<file path="src/rtl/calc_pkg.sv">
// Shared operator codes and FSM encodings for the keypad entry path.
package calc_pkg;

   localparam logic [2:0] OP_NONE = 3'b000;
   localparam logic [2:0] OP_NEG  = 3'b001;
   localparam logic [2:0] OP_ADD  = 3'b010;
   localparam logic [2:0] OP_SUB  = 3'b011;
   localparam logic [2:0] OP_MUL  = 3'b100;

   typedef enum logic [1:0] {
      S_A    = 2'd0,
      S_B    = 2'd1,
      S_DONE = 2'd2
   } entry_state_t;

   typedef enum logic [1:0] {
      H_ARMED = 2'd0,
      H_ACK   = 2'd1,
      H_REARM = 2'd2
   } hs_state_t;

   function automatic logic is_arith(input logic [2:0] op);
      return (op == OP_ADD) || (op == OP_SUB) || (op == OP_MUL);
   endfunction

endpackage

</file>
<file path="src/rtl/digit_accum.sv">
// Decimal digit append: mag*10+d, accepted only if it fits the signed magnitude limit
// and the operand still has room for another digit.
module digit_accum #(
   parameter int WIDTH      = 16,
   parameter int MAX_DIGITS = 5,
   parameter int DW         = $clog2(MAX_DIGITS + 1)
) (
   input  logic [WIDTH-1:0] mag_i,
   input  logic [DW-1:0]    digits_i,
   input  logic [3:0]       d_i,
   output logic [WIDTH-1:0] next_mag_o,
   output logic             accept_o
);

   localparam int EW = WIDTH + 4;

   logic [EW-1:0] ext;
   logic [EW-1:0] limit;

   // Four guard bits hold limit*10+9 without wrapping, so the compare is exact.
   assign limit      = {5'b0, {(WIDTH-1){1'b1}}};
   assign ext        = {4'b0, mag_i} * EW'(10) + EW'(d_i);
   assign accept_o   = (digits_i < DW'(MAX_DIGITS)) && (d_i <= 4'd9) && (ext <= limit);
   assign next_mag_o = ext[WIDTH-1:0];

endmodule

</file>
<file path="src/rtl/key_entry_accumulator.sv">
// Keypad responder: acknowledges scanner events and assembles two signed operands plus
// an operator, pulsing calc_start when '=' completes a valid expression.
module key_entry_accumulator
   import calc_pkg::*;
#(
   parameter int WIDTH      = 16,
   parameter int MAX_DIGITS = 5
) (
   input  logic             clk,
   input  logic             nRST,
   input  logic             read_input,
   input  logic [3:0]       keypad_input,
   input  logic [2:0]       operator_input,
   input  logic             equal_input,
   input  logic             soft_clr,
   output logic             key_read,
   output logic [WIDTH-1:0] operand_a,
   output logic [WIDTH-1:0] operand_b,
   output logic [2:0]       op_code,
   output logic             calc_start,
   output logic [WIDTH-1:0] display_value,
   output logic             entry_ovf,
   output logic [1:0]       entry_state
);

   localparam int DW = $clog2(MAX_DIGITS + 1);

   hs_state_t    hs_q, hs_d;
   entry_state_t st_q, st_d;
   logic [WIDTH-1:0] mag_a_q, mag_a_d, mag_b_q, mag_b_d;
   logic [DW-1:0]    dig_a_q, dig_a_d, dig_b_q, dig_b_d;
   logic             sign_a_q, sign_a_d, sign_b_q, sign_b_d;
   logic [2:0]       op_q, op_d;
   logic             ovf_q, ovf_d;
   logic             cs_q, cs_d;

   logic evt, take, is_eq, is_op, is_dig;
   logic [WIDTH-1:0] acc_mag, acc_next;
   logic [DW-1:0]    acc_dig;
   logic             acc_ok;

   assign evt    = read_input | (operator_input != OP_NONE) | equal_input;
   assign take   = (hs_q == H_ARMED) && evt && !soft_clr;
   assign is_eq  = equal_input;
   assign is_op  = !equal_input && (operator_input != OP_NONE);
   assign is_dig = !equal_input && (operator_input == OP_NONE) && read_input;

   // S_DONE restarts A from empty, so the accumulator sees a zero operand there.
   always_comb begin
      acc_mag = mag_a_q;
      acc_dig = dig_a_q;
      if (st_q == S_B) begin
         acc_mag = mag_b_q;
         acc_dig = dig_b_q;
      end else if (st_q == S_DONE) begin
         acc_mag = '0;
         acc_dig = '0;
      end
   end

   digit_accum #(.WIDTH(WIDTH), .MAX_DIGITS(MAX_DIGITS), .DW(DW)) u_acc (
      .mag_i      (acc_mag),
      .digits_i   (acc_dig),
      .d_i        (keypad_input),
      .next_mag_o (acc_next),
      .accept_o   (acc_ok)
   );

   always_comb begin
      hs_d = hs_q;
      case (hs_q)
         H_ARMED: if (take) hs_d = H_ACK;
         H_ACK:   hs_d = H_REARM;
         H_REARM: if (!evt) hs_d = H_ARMED;
         default: hs_d = H_ARMED;
      endcase
      // A clear mid-ack lets the ack pulse finish; elsewhere it re-arms.
      if (soft_clr && hs_q != H_ACK) hs_d = H_ARMED;
   end

   always_comb begin
      st_d     = st_q;
      mag_a_d  = mag_a_q;
      mag_b_d  = mag_b_q;
      dig_a_d  = dig_a_q;
      dig_b_d  = dig_b_q;
      sign_a_d = sign_a_q;
      sign_b_d = sign_b_q;
      op_d     = op_q;
      ovf_d    = ovf_q;
      cs_d     = 1'b0;
      if (soft_clr) begin
         st_d     = S_A;
         mag_a_d  = '0;
         mag_b_d  = '0;
         dig_a_d  = '0;
         dig_b_d  = '0;
         sign_a_d = 1'b0;
         sign_b_d = 1'b0;
         op_d     = OP_NONE;
         ovf_d    = 1'b0;
      end else if (take) begin
         case (st_q)
            S_A: begin
               if (is_dig) begin
                  if (acc_ok) begin
                     mag_a_d = acc_next;
                     dig_a_d = dig_a_q + 1'b1;
                  end else ovf_d = 1'b1;
               end else if (is_op) begin
                  if (operator_input == OP_NEG) begin
                     if (dig_a_q == '0) sign_a_d = ~sign_a_q;
                  end else if (is_arith(operator_input) && dig_a_q != '0) begin
                     op_d     = operator_input;
                     st_d     = S_B;
                     mag_b_d  = '0;
                     dig_b_d  = '0;
                     sign_b_d = 1'b0;
                     ovf_d    = 1'b0;
                  end
               end
            end
            S_B: begin
               if (is_dig) begin
                  if (acc_ok) begin
                     mag_b_d = acc_next;
                     dig_b_d = dig_b_q + 1'b1;
                  end else ovf_d = 1'b1;
               end else if (is_op) begin
                  if (operator_input == OP_NEG) begin
                     if (dig_b_q == '0) sign_b_d = ~sign_b_q;
                  end else if (is_arith(operator_input) && dig_b_q == '0) begin
                     op_d = operator_input;
                  end
               end else if (is_eq && dig_b_q != '0) begin
                  cs_d = 1'b1;
                  st_d = S_DONE;
               end
            end
            S_DONE: begin
               if (is_dig || (is_op && operator_input == OP_NEG)) begin
                  st_d     = S_A;
                  mag_a_d  = '0;
                  mag_b_d  = '0;
                  dig_a_d  = '0;
                  dig_b_d  = '0;
                  sign_a_d = is_op;
                  sign_b_d = 1'b0;
                  op_d     = OP_NONE;
                  ovf_d    = 1'b0;
                  if (is_dig) begin
                     if (acc_ok) begin
                        mag_a_d = acc_next;
                        dig_a_d = DW'(1);
                     end else ovf_d = 1'b1;
                  end
               end
            end
            default: st_d = S_A;
         endcase
      end
   end

   always_ff @(posedge clk or negedge nRST) begin
      if (!nRST) begin
         hs_q     <= H_ARMED;
         st_q     <= S_A;
         mag_a_q  <= '0;
         mag_b_q  <= '0;
         dig_a_q  <= '0;
         dig_b_q  <= '0;
         sign_a_q <= 1'b0;
         sign_b_q <= 1'b0;
         op_q     <= OP_NONE;
         ovf_q    <= 1'b0;
         cs_q     <= 1'b0;
      end else begin
         hs_q     <= hs_d;
         st_q     <= st_d;
         mag_a_q  <= mag_a_d;
         mag_b_q  <= mag_b_d;
         dig_a_q  <= dig_a_d;
         dig_b_q  <= dig_b_d;
         sign_a_q <= sign_a_d;
         sign_b_q <= sign_b_d;
         op_q     <= op_d;
         ovf_q    <= ovf_d;
         cs_q     <= cs_d;
      end
   end

   assign operand_a     = sign_a_q ? (~mag_a_q + 1'b1) : mag_a_q;
   assign operand_b     = sign_b_q ? (~mag_b_q + 1'b1) : mag_b_q;
   assign display_value = (st_q == S_B) ? operand_b : operand_a;
   assign key_read      = (hs_q == H_ACK);
   assign calc_start    = cs_q;
   assign op_code       = op_q;
   assign entry_ovf     = ovf_q;
   assign entry_state   = st_q;

endmodule
</file>
<file path="config.mk">
export PLATFORM = asap7
export DESIGN_NAME = key_entry_accumulator
export DESIGN_NICKNAME = d
export VERILOG_FILES = /design/src/rtl/calc_pkg.sv /design/src/rtl/digit_accum.sv /design/src/rtl/key_entry_accumulator.sv
export SDC_FILE = /design/constraint.sdc
export NUM_CORES = 1
export LEC_CHECK = 0
export ABC_AREA = 1
export BUFFER_PORTS_ARGS = -buffer_cell BUFx2_ASAP7_75t_R
export CAP_MARGIN = 40
export CORE_MARGIN = 2
export CORE_UTILIZATION = 55
export CORNER = BC
export CTS_CLUSTER_DIAMETER = 20
export DETAILED_ROUTE_END_ITERATION = 16
export PLACE_DENSITY_LB_ADDON = 0.25
export RECOVER_POWER = 50
export SETUP_SLACK_MARGIN = 20.0
export SLEW_MARGIN = 20
export SYNTH_ARGS = -nofsm -noshare
export SYNTH_HDL_FRONTEND = slang
export SYNTH_HIERARCHICAL = 1
export SYNTH_MINIMUM_KEEP_SIZE = 0
export SYNTH_SLANG_ARGS = --single-unit
</file>
<file path="constraint.sdc">
# times in ps, capacitances in fF
create_clock -name clk -period 435 [get_ports clk]
set_input_delay 43.5 -clock clk [delete_from_list [all_inputs] [get_ports clk]]
set_output_delay 43.5 -clock clk [all_outputs]
set_load 2 [all_outputs]
</file>
==> run summary, run 1 <==
Min-Delay Path Class: in -> reg
Unique cell type count in the Yosys netlist: 37
Final Hold Vio Count: 0
Vias in the first global route: 6,484
Syn_area_per_cell: 0.120 um^2
Share of cells above drive strength 1: 0.390
Core box area: 163 um^2
# setup viols final: 38
DR vias/cell: 6.71
RSZ-0062 raised after global routing: yes
Largest net degree at the start of global routing: 50
Rel. slew slack: 0.449
Top cell type's share of synthesized area: 0.201
Clock power share: 0.043
Fmax: 2260 MHz
Post-CTS Hold Buffers: 0
First-pass GRT wire length: 3130 um
Rows: 47
Syn Inst Count: 771
Least-Margin Pin Slew: 176 ps
Pint: 1.33 mW
CP Data Arrival Time: 475 ps
ANT cells: 0
Comb pwr share: 0.853
Max_cap viols: 0
Die H: 16.9 um
Die X: 16.9 um
Crit path max fanout: 8
Synth area leader: DFFASRHQNx1
Clk_skew: 4.84 ps
Crit start category: flip-flop
IO Pins: 68
Ys Warns: 33
Dpl hpwl: 1660 um
Vias: 7,042
Seq cells post-synth: 49
Initial drt markers: 169
GRT Total Usage: 0.0825
WL M2: 718 um
CP Class: reg -> reg
Wire length on M3: 1020 um
Switch share: 0.510
WL/cell: 1.90 um
Post-Syn Area: 92.2 um^2
Period utilisation layout: 1.02
Outcome: complete, but fails checks
Buffers & Inverters on Critical Path: 7
Final wirelength: 1990 um
DIE AREA: 287 um^2
Remaining DRCs: 0
Number of port buffers: 67
Max clock buf depth: 2
CTS buffer count: 5
Main synth FF type: DFFASRHQNx1
Register share of total power: 0.105
Hold Slack: 10.6 ps
Crit path required time: 468 ps
Register area share after synthesis: 0.201
Max incr delay on CP: 48 ps
Slowest CP cell: DFFASRHQNx1
Top cells by area, synth: DFFASRHQNx1 20%, OAI21x1 13%, NAND2x1 12%
Power density over the cells: 24,500 nW/um^2
Routability cong.: 0.581
P_sw: 1.39 mW
CP endpoint kind: flip-flop
Setup ws final: -6.91 ps
Maximum vdd drop: 5940 uV
ANT nets after route: 0
Failing checks: negative setup slack
Delay-heaviest family, CP: simple AND/OR/NAND/NOR gates
Post-route core utilization: 0.681
Area grow syn2layout: 20.5%
Synth async-reset ratio: 1.00
Lkg Pwr: 74.4 nW
Fin. max-slew vios: 0
Fin nets: 970
Starting Density: 0.565
Root Driver: BUFx4
Clock transition at path regs: 25 ps
Post-layout min period: 442 ps
Grt total ovfl: 0
Clk sinks: 49
CTS tree: built
DRT Pass-1 Iters: 4
Clock insertion delay at the later pin of the skew report: 46 ps
Htree depth: 2
DR WL M4: 203 um
## final cells by class
cell class,count,area (um^2)
well taps,94,2.74
clock buffers,8,1.05
repair buffers,157,13.7
repair inverters,1,0.0875
flip-flops and latches,49,18.6
tie cells,49,2.14
inverters,109,5.18
multi-input cells,582,67.6
fillers,844,51.9
## per-stage QoR
step | TNS [ps] | setup slack [ps] | total power [mW] | instance area [um^2] | cells
floorplan | -594 | -29.5 | 2.01 | 95.3 | 819
global placement | 0 | 1.64 | 2.45 | 105 | 1014
detailed placement | -107 | -5.88 | 2.48 | 105 | 1014
CTS | -24.1 | -2.95 | 2.64 | 108 | 1032
global route | -763 | -24.3 | 2.82 | 111 | 1049
finish | -121 | -6.91 | 2.72 | 111 | 1049
## repair_timing
action                     CTS  global route
setup buffers                8            13
pin swaps                    7            40
resized for setup           18            29
setup endpoints to repair   39            39
gates cloned                 2             4
## Yosys cell counts, types with 13 or more instances
master / n
AO21x1: 24
INVx1: 99
DFFASRHQNx1: 49
NAND3x1: 20
NAND2x1: 129
AND2x2: 34
XOR2x2: 57
OR2x2: 13
BUFx2: 18
OAI21x1: 106
OA21x2: 14
AOI21x1: 31
AND3x1: 20
AO22x1: 20
NOR2x1: 58
## metal layers
| layer | part of all wire | up-vias | GRT usage |
|---|---|---|---|
| M6 | 0 | 0 | 0 |
| M7 | 0 | - | 0 |
| M4 | 0.10 | 51 | 0.0151 |
| M1 | - | 2758 | - |
| M3 | 0.51 | 400 | 0.176 |
| M5 | 0.023 | 0 | 0.0146 |
| M2 | 0.36 | 3833 | 0.191 |
## cells in the final DEF, fill, tap and decap left out, drive strengths merged, types with 20 or more instances in the layout
cell type and count:
AND3 21, OAI21 106, XOR2 62, NAND2 139, AO22 20, NAND3 21, DFFASRHQN 49, INV 110
AO21 24, AND2 34, NOR2 71, BUF 165, AOI21 31, TIEHI 49
## cell families after synthesis
family	Yosys count	synth area share
DFF	49	0.201
and+or+nand+nor	312	0.336
buffers and inverters	140	0.0917
xor gates and xnor gates	65	0.114
AOI/OAI and AO/OA	199	0.246
other	1	0.000474
adders and majority gates	5	0.0103
## worst reg2reg max path, stage by stage, from the launching register on
cell,delay [ps]
DFFASRHQNx1,48
BUFx6f,18
INVx11,6
NOR2x2,10
BUFx6f,17
NOR2x2,9
AO21x2,22
AND2x4,18
AND2x4,15
FAx1,14
INVx1,13
FAx1,25
NOR2x1,15
INVx1,13
NOR2x1,12
AND2x4,17
NAND2x2,8
NOR3x1,15
NAND3x1,18
OAI21x1,9
NOR2x1,13
NAND2x1,13
BUFx3,17
AOI21x1,18
BUFx6f,25
NAND2x1,13
OAI21x1,10
## final timing paths
kind	cells past startpoint	to	slack [ps]	startpoint
setup / recovery	26	mag_a_q[6]$_DFFE_PN0P_	-7	entry_state[1]$_DFFE_PN0P_
hold / removal	3	mag_a_q[0]$_DFFE_PN0P_	11	keypad_input[0]
setup reg to reg	26	mag_a_q[6]$_DFFE_PN0P_	-7	entry_state[1]$_DFFE_PN0P_
hold reg to reg	1	dig_a_q[1]$_DFFE_PN0P_	45	dig_a_q[1]$_DFFE_PN0P_
max in group asynchronous	1	dig_b_q[0]$_DFFE_PN0P_	375	nRST
min in group asynchronous	1	op_code[0]$_DFFE_PN0P_	19	nRST
## registers in the layout (all words and copies together), names as in the netlist, 2 cells and up
| register | flops |
|---|---|
| mag_b_q | 16 |
| dig_a_q | 3 |
| mag_a_q | 16 |
| dig_b_q | 3 |
| hs_q | 2 |
| op_code | 3 |
| entry_state | 2 |
## power groups by stage
| stage | Combinational [mW] | Sequential (mW) | Clock (mW) |
|---|---|---|---|
| after floorplan | 1.74 | 0.270 | 0 |
| after global placement | 2.17 | 0.286 | 0 |
| after detailed placement | 2.19 | 0.288 | 0 |
| after CTS | 2.24 | 0.284 | 0.117 |
| after global routing | 2.41 | 0.289 | 0.121 |
| final | 2.32 | 0.285 | 0.116 |
Note: power is estimated with default switching activity, not from simulation.
==> run 2: changes to the inputs <==
Settings changed: ABC_AREA 1 to unset.
==> run summary, run 2 <==
Core box area: 144 um^2 (was 163 um^2)
Vias in the first global route: 6,430 (was 6,484)
CP Data Arrival Time: 483 ps (was 475 ps)
Max clock buf depth: 2 (unchanged)
Rows: 44 (was 47)
Root Driver: BUFx4 (unchanged)
Fin. max-slew vios: 0 (unchanged)
WL/cell: 2.14 um (was 1.90 um)
Top cell type's share of synthesized area: 0.227 (was 0.201)
CP Class: reg -> reg (unchanged)
Biggest regs: mag_a_q (16), mag_b_q (16) (unchanged)
DR vias/cell: 7.36 (was 6.71)
Clock insertion delay at the later pin of the skew report: 46 ps (about the same)
R2R Setup Slk: -16 ps (was -7 ps)
Delay-heaviest family, CP: simple AND/OR/NAND/NOR gates (unchanged)
Setup ws final: -16.1 ps (was -6.91 ps)
Unique cell type count in the Yosys netlist: 48 (was 37)
Ys Warns: 33 (unchanged)
Remaining DRCs: 0 (unchanged)
Top post-synthesis cells by count: 103 x AO21x1, 70 x AND3x1, 70 x INVx1 (was 129 x NAND2x1, 106 x OAI21x1, 99 x INVx1)
Least-Margin Pin Slew: 187 ps (was 176 ps)
Fmax: 2220 MHz (was 2260 MHz)
Hold Path Sink: calc_start$_DFF_PN0_ (was mag_a_q[0]$_DFFE_PN0P_)
Top cells by area, synth: DFFASRHQNx1 23%, AO21x1 11%, XNOR2x2 10% (was DFFASRHQNx1 20%, OAI21x1 13%, NAND2x1 12%)
Reg2Reg Depth: 21 (was 26)
Max_cap viols: 0 (unchanged)
Most common cell after layout, fill and taps aside: AO21x1 (was OAI21x1)
Crit path max fanout: 5 (was 8)
DIE AREA: 262 um^2 (was 287 um^2)
# setup viols final: 39 (was 38)
Hold Startpoint: equal_input (was keypad_input[0])
Post-CTS Hold Buffers: 0 (unchanged)
Vias: 7,110 (was 7,042)
Synth area leader: DFFASRHQNx1 (unchanged)
Worst path cell trace: BUFx3, INVx2, AND2x4, OA21x2, OA21x2, AND2x4, FAx1, INVx1, FAx1, OR2x2, OR3x1, NOR2x1, AND2x4, AND3x4, AND5x2, AOI211x1, AND2x2, AO21x2, BUFx6f, NAND2x2, AO21x1
Seq cells post-synth: 49 (unchanged)
Crit path required time: 467 ps (was 468 ps)
Fin nets: 893 (was 970)
ANT nets after route: 0 (unchanged)
Routability cong.: 0.591 (was 0.581)
Clock transition at path regs: 24 ps (was 25 ps)
Main synth FF type: DFFASRHQNx1 (unchanged)
Post-layout min period: 451 ps (was 442 ps)
Largest net degree at the start of global routing: 50 (unchanged)
Area grow syn2layout: 22.6% (was 20.5%)
Reg2Reg Capture Point: mag_b_q[7]$_DFFE_PN0P_ (was mag_a_q[6]$_DFFE_PN0P_)
Min-Delay Path Class: in -> reg (unchanged)
Worst reg2reg startpoint: entry_state[0]$_DFFE_PN0P_ (was entry_state[1]$_DFFE_PN0P_)
Crit start category: flip-flop (unchanged)
Share of cells above drive strength 1: 0.453 (was 0.390)
Die X: 16.2 um (was 16.9 um)
Outcome: complete, but fails checks (unchanged)
Initial drt markers: 216 (was 169)
Slowest CP cell: DFFASRHQNx1 (unchanged)
Starting Density: 0.569 (was 0.565)
First-pass GRT wire length: 3240 um (was 3130 um)
Grt total ovfl: 0 (unchanged)
Fillers: 779 (was 844)
Hold Path Depth: 2 (was 3)
Synth async-reset ratio: 1.00 (unchanged)
Htree depth: 2 (unchanged)
Syn_area_per_cell: 0.119 um^2 (was 0.120 um^2)
Buffers & Inverters on Critical Path: 4 (was 7)
Syn Inst Count: 686 (was 771)
GRT Total Usage: 0.0930 (was 0.0825)
CTS tree: built (unchanged)
CP endpoint kind: flip-flop (unchanged)
Number of port buffers: 67 (unchanged)
Clk_skew: 4.48 ps (was 4.84 ps)
Final Hold Vio Count: 0 (unchanged)
Die H: 16.2 um (was 16.9 um)
Period utilisation layout: 1.04 (was 1.02)
CTS buffer count: 5 (unchanged)
Register area share after synthesis: 0.227 (was 0.201)
Dpl hpwl: 1590 um (was 1660 um)
Final wirelength: 2060 um (was 1990 um)
RSZ-0062 raised after global routing: yes (unchanged)
ANT cells: 0 (unchanged)
DRT Pass-1 Iters: 4 (unchanged)
IO Pins: 68 (unchanged)
Most frequent cells in the layout: 96 x AO21x1, 89 x BUFx3, 69 x INVx1, 69 x AND3x1, 67 x BUFx2 (was 106 x OAI21x1, 100 x NAND2x1, 97 x INVx1, 73 x BUFx3, 68 x BUFx2)
Post-route core utilization: 0.697 (was 0.681)
Most numerous cell on the critical path: AND2x4
Clk sinks: 49 (unchanged)
Most frequent cell after synthesis: AO21x1 (was NAND2x1)
Post-Syn Area: 81.7 um^2 (was 92.2 um^2)
Rel. slew slack: 0.415 (was 0.449)
Max incr delay on CP: 57 ps (was 48 ps)
Failing checks: negative setup slack (unchanged)
[run 2: area by class of cell]
type,count,area (um^2),area share
multi-input combinational,524,57.1,0.570
sequential,49,18.6,0.185
timing repair buffer,175,15.4,0.154
inverter,73,3.27,0.0326
tap,88,2.57,0.0256
tie,49,2.14,0.0214
clock inverter,3,0.554,0.00553
clock buffer,5,0.510,0.00509
[run 2: cells by family (layout without fill, tap and decap cells)]
family | Yosys count | after routing | synth area share
AO/OA/AOI/OAI | 183 | 184 | 0.224
XOR/XNOR | 78 | 78 | 0.154
adder cells (fa/ha/maj) | 13 | 13 | 0.0244
buffers and inverters | 118 | 256 | 0.0917
flip-flops | 49 | 49 | 0.227
other | 1 | 49 | 0.000535
AND/OR/NAND/NOR | 244 | 249 | 0.277
[run 2: how the worst max path moves through the flow]
stage                                     from                       to  slack [ps]  depth (start not counted)
floorplan           entry_state[0]$_DFFE_PN0P_   dig_b_q[1]$_DFFE_PN0P_         -35                         20
global placement    entry_state[0]$_DFFE_PN0P_   dig_b_q[2]$_DFFE_PN0P_          -8                         18
detailed placement  entry_state[0]$_DFFE_PN0P_   dig_b_q[2]$_DFFE_PN0P_         -12                         18
CTS                 entry_state[0]$_DFFE_PN0P_  mag_b_q[12]$_DFFE_PN0P_          -8                         20
global route        entry_state[0]$_DFFE_PN0P_  mag_b_q[12]$_DFFE_PN0P_         -23                         21
finish              entry_state[0]$_DFFE_PN0P_   mag_b_q[7]$_DFFE_PN0P_         -16                         21
[run 2: repair_timing]
item                                    CTS  global route
setup buffers                            10             1
endpoints found under the setup margin   39            39
gates resized for setup                  18             4
pin swaps                                39            12
cloned                                   10             0
[run 2: stage by stage]
stage | TNS (ps) | std cells | area, um^2 | worst slack, ps | hold WS (ps)
CTS | -115 | 965 | 100 | -8.21 | 14.6
finish | -357 | 966 | 100 | -16.1 | 15.0
global route | -684 | 966 | 100 | -23.4 | 14.6
global placement | -114 | 937 | 96.4 | -7.55 | 47.7
floorplan | -993 | 734 | 84.5 | -35.2 | 26.6
detailed placement | -239 | 937 | 96.4 | -12.3 | 48.0
[run 2: metal layers]
| layer | wire (um) | vias to the layer above | track usage |
|---|---|---|---|
| M6 | 0 | 0 | 0 |
| M2 | 697 | 3825 | 0.204 |
| M7 | 0 | - | 0 |
| M1 | - | 2660 | - |
| M5 | 36 | 0 | 0.0140 |
| M3 | 1080 | 577 | 0.205 |
| M4 | 254 | 48 | 0.0227 |
Power of run 2 is not shown: default switching activity piles up to over one toggle a cycle in this logic, so the estimate is an artifact.
==> run 3: changes to the inputs <==
Settings changed: SKIP_LAST_GASP set to 1.
==> run summary, run 3 (synthesis results as in run 2) <==
Worst reg2reg startpoint: entry_state[0]$_DFFE_PN0P_ (unchanged)
Multi-input logic area: 57.2 um^2 (was 57.1 um^2)
Fin nets: 894 (was 893)
Max_cap viols: 0 (unchanged)
Grt total ovfl: 0 (unchanged)
Final Cell Area: 100 um^2 (about the same)
Final Hold Vio Count: 0 (unchanged)
Slowest CP cell: DFFASRHQNx1 (unchanged)
Wire length on M3: 1080 um (about the same)
First-pass GRT wire length: 3240 um (unchanged)
GRT Total Usage: 0.0930 (unchanged)
Core box area: 144 um^2 (unchanged)
Number of port buffers: 67 (unchanged)
Post-CTS Hold Buffers: 0 (unchanged)
Rows: 44 (unchanged)
Initial drt markers: 184 (was 216)
Clock insertion delay at the later pin of the skew report: 46 ps (about the same)
Clk sinks: 49 (unchanged)
Outcome: complete, but fails checks (unchanged)
Vias in the first global route: 6,430 (unchanged)
DR WL M4: 257 um (was 254 um)
Final wirelength: 2070 um (was 2060 um)
Period utilisation layout: 1.04 (about the same)
CP endpoint kind: flip-flop (unchanged)
DR vias/cell: 7.40 (was 7.36)
DRT Pass-1 Iters: 4 (unchanged)
Max clock buf depth: 2 (unchanged)
Delay-heaviest family, CP: simple AND/OR/NAND/NOR gates (unchanged)
Reg2Reg Depth: 21 (unchanged)
Fmax: 2220 MHz (about the same)
DIE AREA: 262 um^2 (unchanged)
Share of cells above drive strength 1: 0.455 (was 0.453)
# setup viols final: 39 (unchanged)
Die X: 16.2 um (unchanged)
Biggest regs: mag_a_q (16), mag_b_q (16) (unchanged)
CTS buffer count: 5 (unchanged)
Area grow syn2layout: 22.7% (was 22.6%)
Crit path max fanout: 6 (was 5)
Worst path cell trace: BUFx3, INVx2, AND2x4, OA21x2, OA21x2, AND2x4, FAx1, INVx1, FAx1, OR2x2, OR3x1, NOR2x1, AND2x4, AND3x4, AND5x2, AOI211x1, AND2x2, AO21x2, AND3x4, AND3x1, AO21x1 (was BUFx3, INVx2, AND2x4, OA21x2, OA21x2, AND2x4, FAx1, INVx1, FAx1, OR2x2, OR3x1, NOR2x1, AND2x4, AND3x4, AND5x2, AOI211x1, AND2x2, AO21x2, BUFx6f, NAND2x2, AO21x1)
Post-layout min period: 451 ps (about the same)
Register area: 18.6 um^2 (unchanged)
WL/cell: 2.14 um (about the same)
ANT cells: 0 (unchanged)
Remaining DRCs: 0 (unchanged)
Hold Startpoint: equal_input (unchanged)
RSZ-0062 raised after global routing: yes (unchanged)
Hold Path Sink: calc_start$_DFF_PN0_ (unchanged)
Routability cong.: 0.591 (unchanged)
CP Class: reg -> reg (unchanged)
Failing checks: negative setup slack (unchanged)
Worst path depth: 21 (unchanged)
Most frequent cells in the layout: 95 x AO21x1, 90 x BUFx3, 69 x INVx1, 69 x AND3x1, 67 x BUFx2 (was 96 x AO21x1, 89 x BUFx3, 69 x INVx1, 69 x AND3x1, 67 x BUFx2)
Most common cell after layout, fill and taps aside: AO21x1 (unchanged)
Max incr delay on CP: 57 ps (about the same)
Clock transition at path regs: 24 ps (about the same)
Root Driver: BUFx4 (unchanged)
CP Data Arrival Time: 492 ps (was 483 ps)
Crit start category: flip-flop (unchanged)
IO Pins: 68 (unchanged)
Crit path required time: 476 ps (was 467 ps)
Clk_skew: 4.62 ps (was 4.48 ps)
Die H: 16.2 um (unchanged)
Starting Density: 0.569 (unchanged)
Reg2Reg Capture Point: mag_b_q[12]$_DFFE_PN0P_ (was mag_b_q[7]$_DFFE_PN0P_)
CTS tree: built (unchanged)
Rel. slew slack: 0.425 (was 0.415)
Least-Margin Pin Slew: 184 ps (was 187 ps)
Fillers: 778 (was 779)
ANT nets after route: 0 (unchanged)
Htree depth: 2 (unchanged)
Fin. max-slew vios: 0 (unchanged)
Buffers & Inverters on Critical Path: 3 (was 4)
Min-Delay Path Class: in -> reg (unchanged)
Placed cell area: 96.4 um^2 (unchanged)
WL M2: 698 um (was 697 um)
R2R Setup Slk: -16 ps (about the same)
Dpl hpwl: 1590 um (unchanged)
Hold Path Depth: 2 (unchanged)
Setup ws final: -16.3 ps (was -16.1 ps)
Most numerous cell on the critical path: AND2x4 (unchanged)
Largest net degree at the start of global routing: 50 (unchanged)
Vias: 7,151 (was 7,110)
==> run 3: cell count changes in the layout (fill, tap and decap cells not counted), sizes merged <==
cell,change
BUF,+1
==> run 3: worst register-to-register path, stage by stage, from the launching register on <==
cell and delay (ps):
DFFASRHQNx1 57, BUFx3 22, INVx2 7, AND2x4 14, OA21x2 16, OA21x2 23
AND2x4 16, FAx1 14, INVx1 16, FAx1 22, OR2x2 25, OR3x1 25
NOR2x1 13, AND2x4 16, AND3x4 19, AND5x2 24, AOI211x1 13, AND2x2 22
AO21x2 24, AND3x4 27, AND3x1 16, AO21x1 17
==> run 3: area by class of cell <==
type                            instances  share of cell area
Clock buffer                            5             0.00509
Inverter                               73              0.0326
Multi-Input combinational cell        524               0.570
Timing Repair Buffer                  176               0.155
Tie cell                               49              0.0214
Clock inverter                          3             0.00552
Tap cell                               88              0.0256
Sequential cell                        49               0.185
==> run 3: routing by layer <==
metal / track usage / up-vias / part of all wire
M6: 0 / 0 / 0
M5: 0.0140 / 0 / 0.018
M7: 0 / - / 0
M3: 0.205 / 551 / 0.52
M4: 0.0227 / 48 / 0.12
M2: 0.204 / 3890 / 0.34
M1: - / 2662 / -
==> run 3: per-stage QoR <==
step / utilization / setup TNS, ps / worst slack, ps / std cells / hold slack, ps
6_report: 0.698 / -374 / -16.3 / 967 / 15.4
5_1_grt: 0.698 / -684 / -23.4 / 967 / 14.6
4_1_cts: 0.696 / -115 / -8.21 / 965 / 14.6
3_5_place_dp: 0.671 / -239 / -12.3 / 937 / 48.0
3_3_place_gp: 0.671 / -114 / -7.55 / 937 / 47.7
2_1_floorplan: - / -993 / -35.2 / 734 / 26.6
==> run 3: worst max path at each step <==
stage / start / endpoint / slack [ps]
after floorplan: entry_state[0]$_DFFE_PN0P_ / dig_b_q[1]$_DFFE_PN0P_ / -35
after global placement: entry_state[0]$_DFFE_PN0P_ / dig_b_q[2]$_DFFE_PN0P_ / -8
after detailed placement: entry_state[0]$_DFFE_PN0P_ / dig_b_q[2]$_DFFE_PN0P_ / -12
after CTS: entry_state[0]$_DFFE_PN0P_ / mag_b_q[12]$_DFFE_PN0P_ / -8
after global routing: entry_state[0]$_DFFE_PN0P_ / mag_b_q[12]$_DFFE_PN0P_ / -23
final: entry_state[0]$_DFFE_PN0P_ / mag_b_q[12]$_DFFE_PN0P_ / -16
==> run 3: repair_timing <==
action	CTS	global route
setup buffers	10	1
gates resized for setup	17	8
endpoints found under the setup margin	39	39
pin swaps	39	12
cloned	10	1
Power of run 3 is left out for the same reason.
